Note: the PDK is modified. The flow below ran on ASAP7 with modified .lib files, in which the cells' delays, pin capacitances and power were randomly rescaled. The results are therefore not those of the original ASAP7. The other PDK files (.lef, .gds, wire RC) are unchanged.

`src/rtl/key_conditioner.sv`:
```
// Push-button conditioner: 2-flop sync, shared sample prescaler, per-key debounce
// and hold FSM producing press/release/long/repeat single-cycle pulses.

module key_conditioner_lane #(
  parameter int DEBOUNCE_SAMPLES = 16,
  parameter int LONG_SAMPLES     = 512,
  parameter int REPEAT_SAMPLES   = 128,
  parameter int ACTIVE_LOW       = 0
) (
  input  logic clock,
  input  logic reset,
  input  logic tick,
  input  logic raw,
  output logic level,
  output logic down,
  output logic up,
  output logic long_pulse,
  output logic rpt_pulse
);
  localparam logic IDLE_RAW = (ACTIVE_LOW != 0);
  localparam int   DBW      = $clog2(DEBOUNCE_SAMPLES);
  localparam int   HMAX     = (LONG_SAMPLES > REPEAT_SAMPLES) ? LONG_SAMPLES : REPEAT_SAMPLES;
  localparam int   HW       = (HMAX > 1) ? $clog2(HMAX) : 1;

  typedef enum logic [1:0] {ST_IDLE, ST_HELD, ST_LONG} hold_state_t;

  logic [1:0]     sync;
  logic           pressed_s;
  logic [DBW-1:0] db_cnt, db_nxt;
  logic           level_nxt;
  hold_state_t    state, state_nxt;
  logic [HW-1:0]  hold_cnt, hold_nxt;
  logic [HW:0]    hold_inc;
  logic           down_nxt, up_nxt, long_nxt, rpt_nxt;

  assign pressed_s = sync[1] ^ IDLE_RAW;
  assign hold_inc  = {1'b0, hold_cnt} + (HW+1)'(1);

  always_ff @(posedge clock or negedge reset) begin
    if (!reset) begin
      sync       <= {2{IDLE_RAW}};
      level      <= 1'b0;
      db_cnt     <= '0;
      state      <= ST_IDLE;
      hold_cnt   <= '0;
      down       <= 1'b0;
      up         <= 1'b0;
      long_pulse <= 1'b0;
      rpt_pulse  <= 1'b0;
    end else begin
      sync       <= {sync[0], raw};
      level      <= level_nxt;
      db_cnt     <= db_nxt;
      state      <= state_nxt;
      hold_cnt   <= hold_nxt;
      down       <= down_nxt;
      up         <= up_nxt;
      long_pulse <= long_nxt;
      rpt_pulse  <= rpt_nxt;
    end
  end

  always_comb begin
    level_nxt = level;
    db_nxt    = db_cnt;
    state_nxt = state;
    hold_nxt  = hold_cnt;
    down_nxt  = 1'b0;
    up_nxt    = 1'b0;
    long_nxt  = 1'b0;
    rpt_nxt   = 1'b0;
    if (tick) begin
      if (pressed_s == level)
        db_nxt = '0;
      else if (db_cnt == DBW'(DEBOUNCE_SAMPLES-1)) begin
        level_nxt = ~level;
        db_nxt    = '0;
      end else
        db_nxt = db_cnt + DBW'(1);

      // A level flip consumes the tick, so it always beats long/repeat.
      if (level_nxt != level) begin
        down_nxt  = level_nxt;
        up_nxt    = ~level_nxt;
        state_nxt = level_nxt ? ST_HELD : ST_IDLE;
        hold_nxt  = '0;
      end else begin
        case (state)
          ST_HELD:
            if (hold_inc == (HW+1)'(LONG_SAMPLES)) begin
              long_nxt  = 1'b1;
              state_nxt = ST_LONG;
              hold_nxt  = '0;
            end else
              hold_nxt = hold_inc[HW-1:0];
          ST_LONG:
            if (hold_inc == (HW+1)'(REPEAT_SAMPLES)) begin
              rpt_nxt  = 1'b1;
              hold_nxt = '0;
            end else
              hold_nxt = hold_inc[HW-1:0];
          default: ;
        endcase
      end
    end
  end
endmodule

module key_conditioner #(
  parameter int NUM_KEYS         = 2,
  parameter int SAMPLE_DIV       = 1024,
  parameter int DEBOUNCE_SAMPLES = 16,
  parameter int LONG_SAMPLES     = 512,
  parameter int REPEAT_SAMPLES   = 128,
  parameter int ACTIVE_LOW       = 0
) (
  input  logic                clock,
  input  logic                reset,
  input  logic [NUM_KEYS-1:0] key_raw,
  output logic                sample_tick,
  output logic [NUM_KEYS-1:0] key_level,
  output logic [NUM_KEYS-1:0] key_down,
  output logic [NUM_KEYS-1:0] key_up,
  output logic [NUM_KEYS-1:0] key_long,
  output logic [NUM_KEYS-1:0] key_repeat
);
  localparam int DIVW = $clog2(SAMPLE_DIV);

  logic [DIVW-1:0] div_cnt;

  always_ff @(posedge clock or negedge reset) begin
    if (!reset)
      div_cnt <= '0;
    else if (div_cnt == DIVW'(SAMPLE_DIV-1))
      div_cnt <= '0;
    else
      div_cnt <= div_cnt + DIVW'(1);
  end

  assign sample_tick = (div_cnt == DIVW'(SAMPLE_DIV-1));

  for (genvar g = 0; g < NUM_KEYS; g++) begin : g_lane
    key_conditioner_lane #(
      .DEBOUNCE_SAMPLES(DEBOUNCE_SAMPLES),
      .LONG_SAMPLES    (LONG_SAMPLES),
      .REPEAT_SAMPLES  (REPEAT_SAMPLES),
      .ACTIVE_LOW      (ACTIVE_LOW)
    ) u_lane (
      .clock     (clock),
      .reset     (reset),
      .tick      (sample_tick),
      .raw       (key_raw[g]),
      .level     (key_level[g]),
      .down      (key_down[g]),
      .up        (key_up[g]),
      .long_pulse(key_long[g]),
      .rpt_pulse (key_repeat[g])
    );
  end
endmodule

```
`config.mk`:
```
export PLATFORM = asap7
export DESIGN_NAME = key_conditioner
export DESIGN_NICKNAME = d
export VERILOG_FILES = /design/src/rtl/key_conditioner.sv
export SDC_FILE = /design/constraint.sdc
export NUM_CORES = 1
export LEC_CHECK = 0
export BUFFER_PORTS_ARGS = -buffer_cell BUFx2_ASAP7_75t_R
export CORE_ASPECT_RATIO = 0.6
export CORE_MARGIN = 1.5
export CORE_UTILIZATION = 55
export CORNER = WC
export DETAILED_ROUTE_END_ITERATION = 10
export GPL_TIMING_DRIVEN = 0
export PLACE_DENSITY = 0.75
export SYNTH_ARGS = -nofsm -noshare
export SYNTH_HDL_FRONTEND = slang
export SYNTH_SLANG_ARGS = --single-unit
export WC_NLDM_LIB_FILES = /design/modified/asap7sc7p5t_AO_RVT_SS_nldm_211120.lib /design/modified/asap7sc7p5t_INVBUF_RVT_SS_nldm_220122.lib /design/modified/asap7sc7p5t_OA_RVT_SS_nldm_211120.lib /design/modified/asap7sc7p5t_SIMPLE_RVT_SS_nldm_211120.lib /design/modified/asap7sc7p5t_SEQ_RVT_SS_nldm_220123.lib
```
`constraint.sdc`:
```
# times in ps, capacitances in fF
create_clock -name clock -period 390 [get_ports clock]
set_input_delay 58.5 -clock clock [delete_from_list [all_inputs] [get_ports clock]]
set_output_delay 58.5 -clock clock [all_outputs]
set_load 3 [all_outputs]
```
`asap7_excerpts/config.mk`:
```
# Some lines of asap7/config.mk
# The design's config.mk overrides what is set with ?=.
export DONT_USE_CELLS          = *x1p*_ASAP7* *xp*_ASAP7*
export DONT_USE_CELLS          += SDF* ICG*
export MIN_ROUTING_LAYER       ?= M2
export MIN_CLK_ROUTING_LAYER   ?= M4
export MAX_ROUTING_LAYER       ?= M7
```
`asap7_excerpts/tech.lef`:
```
# Some lines of asap7/lef/asap7_tech_1x_201209.lef
LAYER M2
  TYPE ROUTING ;
  DIRECTION HORIZONTAL ;
  WIDTH 0.018 ;
  PITCH 0.045 0.036 ;
END M2
LAYER M3
  TYPE ROUTING ;
  DIRECTION VERTICAL ;
  PITCH 0.036 ;
  WIDTH 0.018 ;
END M3
LAYER M4
  TYPE ROUTING ;
  DIRECTION HORIZONTAL ;
  PITCH 0.048 ;
  WIDTH 0.024 ;
END M4
LAYER M5
  TYPE ROUTING ;
  DIRECTION VERTICAL ;
  PITCH 0.048 ;
  WIDTH 0.024 ;
END M5
LAYER M6
  TYPE ROUTING ;
  DIRECTION HORIZONTAL ;
  PITCH 0.064 ;
  WIDTH 0.032 ;
END M6
LAYER M7
  TYPE ROUTING ;
  DIRECTION VERTICAL ;
  PITCH 0.064 ;
  WIDTH 0.032 ;
  TYPE ROUTING ;
  DIRECTION VERTICAL ;
END M7
# Some lines of asap7/lef/asap7sc7p5t_28_R_1x_220121a.lef
SITE asap7sc7p5t
  CLASS CORE ;
  SIZE 0.054 BY 0.270 ;
END asap7sc7p5t
```
`asap7_excerpts/setRC.tcl`:
```
# Some lines of asap7/setRC.tcl
# kohm/um and fF/um, for estimates until the routed wires are extracted.
set_layer_rc -layer M2 -resistance 4.62311E-02 -capacitance 1.84542E-01
set_layer_rc -layer M3 -resistance 3.63251E-02 -capacitance 1.53955E-01
set_layer_rc -layer M4 -resistance 2.03083E-02 -capacitance 1.89434E-01
set_layer_rc -layer M5 -resistance 1.93005E-02 -capacitance 1.71593E-01
set_layer_rc -layer M6 -resistance 1.18619E-02 -capacitance 1.76146E-01
set_layer_rc -layer M7 -resistance 1.25311E-02 -capacitance 1.47030E-01
set_wire_rc -signal -resistance 3.23151E-02 -capacitance 1.73323E-01
set_wire_rc -clock -resistance 5.13971E-02 -capacitance 1.44549E-01
```
`asap7_excerpts/modified/cells.lib`:
```
/* modified .lib: these are not the original PDK's values */
/* Excerpt of the modified library that the flow read. Cells: for some kinds of gate, the type with
   the most total area after synthesis. It also covers part of the worst setup path after layout.
   Delay tables are given for some arcs of that path, cut to the rows and columns near its slews and
   loads. Further tables are examples, with their first few index points only. All files have the
   units and conditions of the first. Other cells, attributes and tables are omitted. */
/* /design/modified/asap7sc7p5t_AO_RVT_SS_nldm_211120.lib (modified) */
library (asap7sc7p5t_AO_RVT_SS_nldm_211120) {
  delay_model : table_lookup;
  capacitive_load_unit (1,ff);
  leakage_power_unit : "1pW";
  time_unit : "1ps";
  voltage_unit : "1V";
  nom_voltage : 0.63;
  lu_table_template (delay_template_7x7_x1) {
    variable_1 : input_net_transition;
    variable_2 : total_output_net_capacitance;
  }
  cell (AOI21x1_ASAP7_75t_R) {
    area : 0.11664;
    leakage_power () {
      value : 2532.28;
    }
    pin (Y) {
      direction : output;
      function : "(!A1 * !B) + (!A2 * !B)";
      max_capacitance : 23.04;
      timing () {
        related_pin : "A1";
        timing_sense : negative_unate;
        timing_type : combinational;
        cell_rise (delay_template_7x7_x1) {
          index_1 ("5, 10, 20");
          index_2 ("0.36, 0.72, 1.44");
          values ( \
            "7.10625, 8.55659, 11.3491", \
            "7.80771, 9.2686, 12.1015", \
            "9.13521, 10.6674, 13.5153" \
          );
        }
      }
    }
    pin (A1) {
      direction : input;
      capacitance : 1.08092;
    }
    pin (A2) {
      direction : input;
      capacitance : 0.92962;
    }
    pin (B) {
      direction : input;
      capacitance : 1.11967;
    }
  }
}
/* /design/modified/asap7sc7p5t_INVBUF_RVT_SS_nldm_220122.lib (modified) */
library (asap7sc7p5t_INVBUF_RVT_SS_nldm_211120) {
  lu_table_template (delay_template_7x7_x1) {
    variable_1 : input_net_transition;
    variable_2 : total_output_net_capacitance;
  }
  cell (BUFx2_ASAP7_75t_R) {
    area : 0.0729;
    leakage_power () {
      value : 1489.86;
    }
    pin (Y) {
      direction : output;
      function : "A";
      max_capacitance : 92.16;
      timing () {
        related_pin : "A";
        timing_sense : positive_unate;
        timing_type : combinational;
        cell_rise (delay_template_7x7_x1) {
          index_1 ("20, 40");
          index_2 ("2.88, 5.76, 11.52");
          values ( \
            "31.3017, 39.9075, 56.5417", \
            "37.3764, 45.9902, 62.5497" \
          );
        }
      }
    }
    pin (A) {
      direction : input;
      capacitance : 0.42546;
    }
  }
  cell (INVx1_ASAP7_75t_R) {
    area : 0.04374;
    leakage_power () {
      value : 530.369;
    }
    pin (Y) {
      direction : output;
      function : "!A";
      max_capacitance : 46.08;
    }
    pin (A) {
      direction : input;
      capacitance : 0.515102;
    }
  }
  cell (INVx3_ASAP7_75t_R) {
    area : 0.0729;
    pin (Y) {
      direction : output;
      function : "!A";
      max_capacitance : 92.16;
      timing () {
        related_pin : "A";
        timing_sense : negative_unate;
        timing_type : combinational;
        cell_rise (delay_template_7x7_x1) {
          index_1 ("20, 40, 80");
          index_2 ("2.88, 5.76, 11.52");
          values ( \
            "13.859, 19.0273, 29.4745", \
            "18.4965, 25.2564, 35.8612", \
            "24.4984, 34.0464, 47.8714" \
          );
        }
      }
    }
    pin (A) {
      direction : input;
      capacitance : 1.46153;
    }
  }
}
/* /design/modified/asap7sc7p5t_OA_RVT_SS_nldm_211120.lib (modified) */
library (asap7sc7p5t_OA_RVT_SS_nldm_211120) {
  lu_table_template (delay_template_7x7_x1) {
    variable_1 : input_net_transition;
    variable_2 : total_output_net_capacitance;
  }
  power_lut_template (power_template_7x7_x1) {
    variable_1 : input_transition_time;
    variable_2 : total_output_net_capacitance;
  }
  cell (OAI21x1_ASAP7_75t_R) {
    area : 0.11664;
    leakage_power () {
      value : 1298.26;
    }
    pin (Y) {
      direction : output;
      function : "(!A1 * !A2) + (!B)";
      max_capacitance : 46.08;
      timing () {
        related_pin : "A1";
        timing_sense : negative_unate;
        timing_type : combinational;
        cell_rise (delay_template_7x7_x1) {
          index_1 ("5, 10");
          index_2 ("0.72, 1.44, 2.88");
          values ( \
            "7.85829, 10.2899, 15.0785", \
            "8.59191, 11.012, 15.835" \
          );
        }
      }
      internal_power () {
        related_pin : "B";
        when : "(!A1 * A2)";
        rise_power (power_template_7x7_x1) {
          index_1 ("5, 10");
          index_2 ("0.72, 1.44");
          values ( \
            "0.171807, 0.173956", \
            "0.168753, 0.170898" \
          );
        }
      }
    }
    pin (A1) {
      direction : input;
      capacitance : 0.966546;
    }
    pin (A2) {
      direction : input;
      capacitance : 0.821905;
    }
    pin (B) {
      direction : input;
      capacitance : 1.09751;
    }
  }
}
/* /design/modified/asap7sc7p5t_SIMPLE_RVT_SS_nldm_211120.lib (modified) */
library (asap7sc7p5t_SIMPLE_RVT_SS_nldm_211120) {
  lu_table_template (delay_template_7x7_x1) {
    variable_1 : input_net_transition;
    variable_2 : total_output_net_capacitance;
  }
  power_lut_template (power_template_7x7_x1) {
    variable_1 : input_transition_time;
    variable_2 : total_output_net_capacitance;
  }
  cell (AND2x2_ASAP7_75t_R) {
    area : 0.08748;
    leakage_power () {
      value : 2281.04;
    }
    pin (Y) {
      direction : output;
      function : "(A * B)";
      max_capacitance : 92.16;
      timing () {
        related_pin : "A";
        timing_sense : positive_unate;
        timing_type : combinational;
        cell_rise (delay_template_7x7_x1) {
          index_1 ("5, 10, 20");
          index_2 ("1.44, 2.88, 5.76");
          values ( \
            "23.5152, 28.2303, 36.5349", \
            "24.7002, 29.413, 37.7234", \
            "26.8771, 31.5752, 39.8831" \
          );
        }
      }
    }
    pin (A) {
      direction : input;
      capacitance : 0.420646;
    }
    pin (B) {
      direction : input;
      capacitance : 0.460965;
    }
  }
  cell (NAND2x1_ASAP7_75t_R) {
    area : 0.08748;
    leakage_power () {
      value : 1121.89;
    }
    pin (Y) {
      direction : output;
      function : "(!A) + (!B)";
      max_capacitance : 46.08;
      timing () {
        related_pin : "A";
        timing_sense : negative_unate;
        timing_type : combinational;
        cell_rise (delay_template_7x7_x1) {
          index_1 ("5, 10");
          index_2 ("0.72, 1.44");
          values ( \
            "11.4731, 15.1111", \
            "12.7333, 16.4025" \
          );
        }
      }
    }
    pin (A) {
      direction : input;
      capacitance : 0.998891;
    }
    pin (B) {
      direction : input;
      capacitance : 0.9984;
    }
  }
  cell (NOR2x1_ASAP7_75t_R) {
    area : 0.08748;
    leakage_power () {
      value : 1149.65;
    }
    pin (Y) {
      direction : output;
      function : "(!A * !B)";
      max_capacitance : 46.08;
      timing () {
        related_pin : "A";
        timing_sense : negative_unate;
        timing_type : combinational;
        cell_rise (delay_template_7x7_x1) {
          index_1 ("5, 10");
          index_2 ("0.72, 1.44, 2.88");
          values ( \
            "13.108, 17.4791, 26.1259", \
            "14.6422, 19.0457, 27.728" \
          );
        }
      }
    }
    pin (A) {
      direction : input;
      capacitance : 0.987215;
    }
    pin (B) {
      direction : input;
      capacitance : 1.00344;
    }
  }
  cell (OR3x1_ASAP7_75t_R) {
    area : 0.08748;
    leakage_power () {
      value : 1586.3;
    }
    pin (Y) {
      direction : output;
      function : "(A) + (B) + (C)";
      max_capacitance : 46.08;
      timing () {
        related_pin : "B";
        timing_sense : positive_unate;
        timing_type : combinational;
        cell_fall (delay_template_7x7_x1) {
          index_1 ("5, 10, 20");
          index_2 ("2.88, 5.76, 11.52");
          values ( \
            "31.8921, 40.5663, 56.5824", \
            "32.5111, 41.193, 57.2146", \
            "33.694, 42.3786, 58.4024" \
          );
        }
      }
      internal_power () {
        related_pin : "C";
        rise_power (power_template_7x7_x1) {
          index_1 ("5, 10");
          index_2 ("0.72, 1.44");
          values ( \
            "0.0685108, 0.0709681", \
            "0.0671414, 0.0695995" \
          );
        }
      }
    }
    pin (A) {
      direction : input;
      capacitance : 0.444835;
    }
    pin (B) {
      direction : input;
      capacitance : 0.413831;
    }
    pin (C) {
      direction : input;
      capacitance : 0.414253;
    }
  }
  cell (OR4x1_ASAP7_75t_R) {
    area : 0.10206;
    pin (Y) {
      direction : output;
      function : "(A) + (B) + (C) + (D)";
      max_capacitance : 46.08;
      timing () {
        related_pin : "D";
        timing_sense : positive_unate;
        timing_type : combinational;
        cell_fall (delay_template_7x7_x1) {
          index_1 ("40, 80, 160");
          index_2 ("0.72, 1.44, 2.88");
          values ( \
            "35.2194, 38.7616, 44.4104", \
            "38.2894, 41.8767, 47.5461", \
            "42.1252, 45.8945, 51.8175" \
          );
        }
      }
    }
    pin (A) {
      direction : input;
      capacitance : 0.44873;
    }
    pin (B) {
      direction : input;
      capacitance : 0.413003;
    }
    pin (C) {
      direction : input;
      capacitance : 0.409741;
    }
    pin (D) {
      direction : input;
      capacitance : 0.425206;
    }
  }
  cell (TIEHIx1_ASAP7_75t_R) {
    area : 0.04374;
    leakage_power () {
      value : 1.36551;
    }
    pin (H) {
      direction : output;
      function : "1";
    }
  }
  cell (XOR2x2_ASAP7_75t_R) {
    area : 0.16038;
    leakage_power () {
      value : 4311.9;
    }
    pin (Y) {
      direction : output;
      function : "(A * !B) + (!A * B)";
      max_capacitance : 92.16;
      timing () {
        related_pin : "A";
        timing_sense : positive_unate;
        timing_type : combinational;
        when : "!B";
        cell_rise (delay_template_7x7_x1) {
          index_1 ("5, 10");
          index_2 ("1.44, 2.88, 5.76");
          values ( \
            "22.0297, 26.1015, 33.1173", \
            "23.0011, 27.0642, 34.075" \
          );
        }
      }
    }
    pin (A) {
      direction : input;
      capacitance : 0.703222;
    }
    pin (B) {
      direction : input;
      capacitance : 0.747959;
    }
  }
}
/* /design/modified/asap7sc7p5t_SEQ_RVT_SS_nldm_220123.lib (modified) */
library (asap7sc7p5t_SEQ_RVT_SS_nldm_220123) {
  lu_table_template (delay_template_7x7) {
    variable_1 : input_net_transition;
    variable_2 : total_output_net_capacitance;
  }
  power_lut_template (passive_power_template_7x1) {
    variable_1 : input_transition_time;
  }
  cell (DFFASRHQNx1_ASAP7_75t_R) {
    area : 0.37908;
    leakage_power () {
      value : 3083.38;
    }
    pin (QN) {
      direction : output;
      function : "IQN";
      max_capacitance : 46.08;
      timing () {
        related_pin : "CLK";
        timing_sense : non_unate;
        timing_type : rising_edge;
        cell_fall (delay_template_7x7) {
          index_1 ("20, 40");
          index_2 ("2.88, 5.76");
          values ( \
            "101.773, 120.88", \
            "108.203, 127.297" \
          );
        }
      }
    }
    pin (CLK) {
      direction : input;
      capacitance : 0.447001;
      internal_power () {
        when : "(!D * !RESETN * !SETN * !QN)";
        rise_power (passive_power_template_7x1) {
          index_1 ("5, 10");
          values ( \
            "0.195287, 0.19384" \
          );
        }
      }
    }
    pin (D) {
      direction : input;
      capacitance : 0.543645;
    }
    pin (RESETN) {
      direction : input;
      capacitance : 0.725146;
    }
    pin (SETN) {
      direction : input;
      capacitance : 1.0572;
    }
    ff (IQN,IQNN) {
      clear : "!SETN";
      clocked_on : "CLK";
      next_state : "!D";
      preset : "!RESETN";
    }
  }
}
```
Results with the modified .lib:
## Word-level counts from Yosys, hierarchy flattened

Index checks and enable logic that the tools add are counted.

| word-level totals | value |
|---|---|
| output and inout bits | 11 |
| register bits | 54 |

| operators by class | value |
|---|---|
| bitwise operators | 4 |
| muxes and demuxes | 51 |
| reduce and logical (&&, ||, !) cells | 10 |
| add/sub/neg operators | 5 |
| equal/unequal tests | 15 |

Operators by type and width:

| operator | count |
|---|---|
| $mux W9 | 6 |
| $pmux W9 S2 | 2 |
| $mux W1 | 32 |
| $eq A10 B10 Y1 const B | 3 |
| $add A9 B1 Y10 const B | 2 |
| $eq A10 B8 Y1 const B | 2 |
| $mux W4 | 4 |
| $mux W2 | 6 |
| $add A10 B1 Y10 const B | 1 |
| $mux W10 | 1 |
| $add A4 B1 Y4 const B | 2 |
| $eq A4 B4 Y1 const B | 2 |
| $reduce_bool A2 Y1 | 4 |
| $reduce_and A3 Y1 | 2 |
| $reduce_bool A3 Y1 | 2 |
| $eq A2 B1 Y1 const B | 2 |
| $eq A2 B2 Y1 const B | 2 |
| $not A1 Y1 | 4 |
| $reduce_and A2 Y1 | 2 |
| $eq A1 B1 Y1 | 2 |
| $ne A1 B1 Y1 | 2 |

## Longest topological paths before layout

| logic depth | value |
|---|---|
| depth in word-level cells | 7 |
| depth in mapped cells | 8 |
| depth with buffers taken out | 6 |

## Hierarchy

Synthesis repeated with hierarchy kept, for this count alone.

| unflattened totals | value |
|---|---|
| cells, all modules | 269 |
| area, all modules | 40.868 µm² |

By module, submodules not included:

| module | area each (µm²) | sequential area each (µm²) | cells an instance | instances |
|---|---|---|---|---|
| key_conditioner_lane | 17.394 | 8.340 | 120 | 2 |
| key_conditioner | 6.080 | 3.791 | 29 | 1 |

## Least setup slack after synthesis

OpenSTA, ideal clock, no wires.

| timing | value |
|---|---|
| path kind | reg-to-reg |
| start | register div_cnt[0] |
| end | register g_lane[1].u_lane.hold_cnt[2] |
| arrival | 307.6 ps |
| stages on the path, launching flop included | 9 |
| setup time | 29.9 ps |
| data required time | 360.1 ps |
| slack | 52.5 ps |
| cells stage by stage | DFFASRHQNx1 > OR4x1 > BUFx6f > OR3x1 > BUFx6f > OR4x1 > NAND2x1 > OA211x2 > BUFx6f |

| on the way | value |
|---|---|
| cells in the longest elaborated chain, start to end | 2 |

Ends and longest elaborated chain:

| element | line | RTL |
|---|---|---|
| start, declared | 129 | `logic [DIVW-1:0] div_cnt;` |
| start signal, assigned | 137 | `div_cnt <= div_cnt + DIVW'(1);` |
| $eq A10 B10 Y1 | 140 | `assign sample_tick = (div_cnt == DIVW'(SAMPLE_DIV-1));` |
| $reduce_and A2 Y1 (no line) | -- |  |
| end signal, assigned | 55 | `hold_cnt <= hold_nxt;` |
| end, declared | 32 | `logic [HW-1:0] hold_cnt, hold_nxt;` |

Every way passes these cells.
A chain may end at the register's enable or synchronous reset.

## Worst setup path after layout

| timing | value |
|---|---|
| start | register div_cnt[4] |
| end | output sample_tick |

| on the way | value |
|---|---|
| cells in the longest elaborated chain, start to end | 1 |

Ends and longest elaborated chain:

| element | line | RTL |
|---|---|---|
| $eq A10 B10 Y1 | 140 |  |
| end, declared | 120 | `output logic sample_tick,` |

Every way passes these cells.

## Use of the excerpt's cells after synthesis

Instances and area:

| cell | count | total area (µm²) |
|---|---|---|
| DFFASRHQNx1 | 54 | 20.470 |
| OAI21x1 | 15 | 1.750 |
| OR3x1 | 20 | 1.750 |
| XOR2x2 | 9 | 1.443 |
| OR4x1 | 14 | 1.429 |
| INVx1 | 31 | 1.356 |
| BUFx2 | 18 | 1.312 |
| AOI21x1 | 9 | 1.050 |
| AND2x2 | 8 | 0.700 |
| NAND2x1 | 8 | 0.700 |
| NOR2x1 | 8 | 0.700 |
| INVx3 | 1 | 0.073 |
| TIEHIx1 | 1 | 0.044 |
| types not in the excerpt (18) | 71 | 8.267 |
| all cells | 267 | 41.043 |

## Slew, load and delay along the final worst setup path

Loads are pin plus wire capacitance. Wire resistance can move a delay away from a plain table lookup.

| launch | value |
|---|---|
| path kind | reg-to-output |
| launch clock arrival | 72.1 ps |

Arcs:

| cell | pins | edge in and out | wire delay to the input (ps) | slew at the input (ps) | load capacitance (fF) | arc delay (ps) |
|---|---|---|---|---|---|---|
| DFFASRHQNx1 | CLK->QN | rise->fall | 0.0 | 35.0 | 3.41 | 110.0 |
| OR4x1 | D->Y | fall->fall | 0.2 | 61.4 | 1.88 | 42.1 |
| OR3x1 | B->Y | fall->fall | 0.1 | 19.9 | 3.44 | 35.1 |
| INVx3 | A->Y | fall->rise | 0.6 | 26.5 | 5.88 | 20.9 |
| BUFx2 | A->Y | rise->rise | 0.9 | 29.4 | 3.36 | 35.4 |

| end of the path | value |
|---|---|
| arrival | 317.9 ps |
| data required time | 331.5 ps |
| slack | 13.6 ps |

Results with the modified .lib:
==> flow_results.org <==
** Job
- MaxCap Viol Count :: 0

** Place
- Post-Place Worst Slack :: 38.6 ps
- Routability-driven placement finished with a final weighted congestion of 0.519.
- Input and output buffers added on the ports amount to 14.
- Once placement finished, the instance area stood at 46.4 um2.
- Detailed placement finished with a half-perimeter wire length of 466 um.
- Placed cell count :: 384

** Die
- Total number of placement rows :: 24
- In this run the horizontal extent of the chip is 14.2 um.
- Initial cell density of the core :: 56.9%
- Core box area :: 72.1 um2
- Die area :: 137 um2
- During I/O placement, the number of pins put on the boundary was 15.
- Die outline height :: 9.69 um

** Finish
- Once layout is done, the placed cells without fillers occupy 47.8 um2.
- Measured on the finished design, the core utilization comes to 66.3%.
- Fraction of final layout cells with drive strength greater than 1 :: 31.0%
- Excluding fillers, the count of instances in the completed layout stands at 400.
- After the last flow step, the layout net total stands at 356.
- Relative to the synthesized area, the layout overhead comes to 16.4%.
- 0 antenna diodes ended up in the layout.

** Timing
- Setup violations remaining at the end of the flow were counted as 0.
- Worst relative slew slack :: 68.1%
- The final-report max-slew violation count was 0.
- Final setup TNS :: 0 ps
- For this run, the top clock speed supported by timing is 2660 MHz.
- Across the routed clock network, the largest skew measured is 4.94 ps.
- Ratio of final minimum period to clock period :: 96.5%
- Time the final worst path needs with I/O delays and setup :: 376 ps
- Worst setup slack after layout :: 13.6 ps
- For the pin with the worst max-slew slack, the measured transition is 102 ps.
- Fin. Hold Viols :: 0

** Yosys
- A synthesized cell averages 0.154 um2.
- Count of yosys warnings during synthesis :: 1
- Number of library cell types mapped by synthesis :: 31
- Number of standard cells after synthesis :: 267
- Combined area of all synthesized cells :: 41.0 um2
- In this run, synthesis produced a sequential element count of 54.
- Seq/Total Area, Yosys :: 49.9%

** Global routing
- Overall fraction of global-route tracks in use :: 5.77%
- Global routing finished with a remaining overflow of 0.
- Maximum number of pins on one net before global-route repair :: 24
- Number of global-route vias before repair :: 2324
- The first global-routing pass estimated 1.05 mm of wire.

** Clocking
- Clock tree from TritonCTS :: done
- Post-cts sizing count :: 0
- Number of H-tree levels :: 2
- Clock-pin transition on the worst setup and hold timing paths :: 36 ps
- Sinks on the clock net :: 54
- CTS placed an instance of BUFx4 at the clock tree root.
- Clock latency on the worst-skew pair, taken at its later pin, is 73 ps.
- Clock tree synthesis inserted a total of 5 buffers.
- The longest clock path from root to sink contains 2 buffers.

** Run status
- The run finished with clean final reports.

** Route
- Wire length the detailed router placed on M2 :: 265 um
- Number of DRC violations after detailed routing :: 0
- The first TritonRoute pass finished after 2 iterations.
- DR iter-0 viols :: 61
- Routed signal wires occupy layers up through M5.
- Antenna viol nets, final :: 0
- WL M3 :: 296 um
- After detailed routing, the average wire length per cell comes to 1.56 um.
- M4 layer wire length in the routed design :: 53 um
- Across all layers, the routed design uses 2623 vias.
- Avg Vias per Cell :: 6.56
- Post-Route WL :: 625 um

** Power and ir drop
- Power spread over the standard cell area amounts to 2820 nW/um2.
- Reported leakage power :: 497 nW
- VDD sags by at most 2.03 mV.

** Setup path
- Endpoint type of the worst setup path :: output port
- The worst register-to-register path has a setup slack of 52 ps.
- In this run the critical register-to-register path is captured at g_lane[1].u_lane.hold_cnt[2]$_DFFE_PN0P_.
- The worst setup path is launched from a flip-flop.
- Largest fanout on the critical path :: 6
- The setup path with the least slack is of type flip-flop to output port.
- Signal arrival time at the worst endpoint :: 318 ps
- The startpoint identified for the worst register-to-register timing path is div_cnt[4]$_DFF_PN0_.
- STA puts the critical path data required time at 332 ps.
- Measured in cells, the most critical reg-to-reg path has a length of 7.

** Hold path
- The tightest min-delay check is of the input port to async pin type.
==> flip-flops by register name, summed over array words and instances (netlist names) <==
register                  flops
g_lane.u_lane.up              2
g_lane.u_lane.sync            4
g_lane.u_lane.long_pulse      2
g_lane.u_lane.down            2
g_lane.u_lane.level           2
g_lane.u_lane.state           4
g_lane.u_lane.hold_cnt       18
g_lane.u_lane.rpt_pulse       2
div_cnt                      10
g_lane.u_lane.db_cnt          8
==> per-layer routing <==
metal  up-vias  global-route usage [%]
M7           -                       0
M6           0                       0
M5           0                    1.22
M4          16                    2.07
M3         140                    10.6
M2        1466                    14.5
M1        1001                       -
==> layout make-up <==
type	count	area (um2)
Fill cell	384	24.3
Sequential cell	54	20.5
Multi-Input combinational cell	155	16.9
Tie cell	54	2.36
Timing Repair Buffer	25	2.32
Buffer	25	2.16
Inverter	32	1.43
Tap cell	48	1.40
Clock buffer	7	0.714
==> per-stage QoR <==
stage	power (mW)	hold WS (ps)
final	0.135	8.66
after global routing	0.140	7.18
after CTS	0.136	0.679
after detailed placement	0.0788	60.4
after global placement	0.0775	60.3
after floorplan	0.0746	32.2
==> worst max-delay path by stage <==
stage	endpoint	slack (ps)	startpoint	depth (start not counted)
final	sample_tick	14	div_cnt[4]$_DFF_PN0_	4
after global routing	sample_tick	-1	div_cnt[3]$_DFF_PN0_	5
after global placement	g_lane[1].u_lane.hold_cnt[2]$_DFFE_PN0P_	39	div_cnt[0]$_DFF_PN0_	8
after CTS	sample_tick	0.7	div_cnt[2]$_DFF_PN0_	5
after detailed placement	g_lane[1].u_lane.hold_cnt[2]$_DFFE_PN0P_	39	div_cnt[0]$_DFF_PN0_	8
after floorplan	g_lane[1].u_lane.hold_cnt[2]$_DFFE_PN0P_	52	div_cnt[0]$_DFF_PN0_	8
==> kinds of logic (layout without fill, tap and decap cells) <==
group | count (synthesis) | count (layout) | synth area share [%]
AND/OR/NAND/NOR | 86 | 86 | 21.0
other | 1 | 54 | 0.107
buffers and inverters | 57 | 89 | 8.74
XOR/XNOR | 13 | 13 | 5.08
AO/OA/AOI/OAI | 56 | 56 | 15.2
flip-flops | 54 | 54 | 49.9
==> cells in the mapped netlist, drive strengths merged <==
cell | n | area [um2]
AND3 | 10 | 1.22
AO21 | 10 | 0.889
OA21 | 15 | 1.53
OR5 | 3 | 0.350
NOR3 | 2 | 0.321
AO221 | 1 | 0.160
TIEHI | 1 | 0.0437
NOR2 | 8 | 0.700
XOR2 | 9 | 1.44
INV | 32 | 1.43
OAI22 | 4 | 0.583
AND5 | 1 | 0.292
OAI21 | 15 | 1.75
OA211 | 1 | 0.117
AOI21 | 9 | 1.05
AND4 | 4 | 0.408
OR2 | 7 | 0.612
OR4 | 14 | 1.43
AND2 | 9 | 0.846
XNOR2 | 4 | 0.642
OR3 | 20 | 1.75
AOI22 | 1 | 0.146
BUF | 25 | 2.16
DFFASRHQN | 54 | 20.5
NAND2 | 8 | 0.700
==> layout by cell type, fill, tap and decap left out, drive strengths merged <==
cell,count
OR2,7
AO221,1
BUF,57
NOR3,2
AND4,4
OA211,1
DFFASRHQN,54
AO21,10
XNOR2,4
AND5,1
NAND2,8
AOI21,9
NOR2,8
XOR2,9
OR5,3
AND2,9
OA21,15
INV,32
AND3,10
TIEHI,54
OAI22,4
AOI22,1
OR3,20
OAI21,15
OR4,14
==> what timing repair did <==
item	4_1_cts	5_1_grt
endpoints found under the setup margin	1	1
endpoints found under the hold margin	14	2
pin swaps	0	0
setup buffers	2	2
hold buffers	3	2
==> critical path: stages (launching register included) <==
cell and delay (ps):
DFFASRHQNx1 110, OR4x1 42, OR3x1 35, INVx3 21, BUFx2 35
==> where the power goes <==
| part | switching (mW) | leakage (nW) | internal [mW] |
|---|---|---|---|
| Sequential | 0.000265 | 79.7 | 0.0680 |
| Combinational | 0.00658 | 408 | 0.00194 |
| Clock | 0.0361 | 9.13 | 0.0213 |
(Power assumes the default switching activity.)
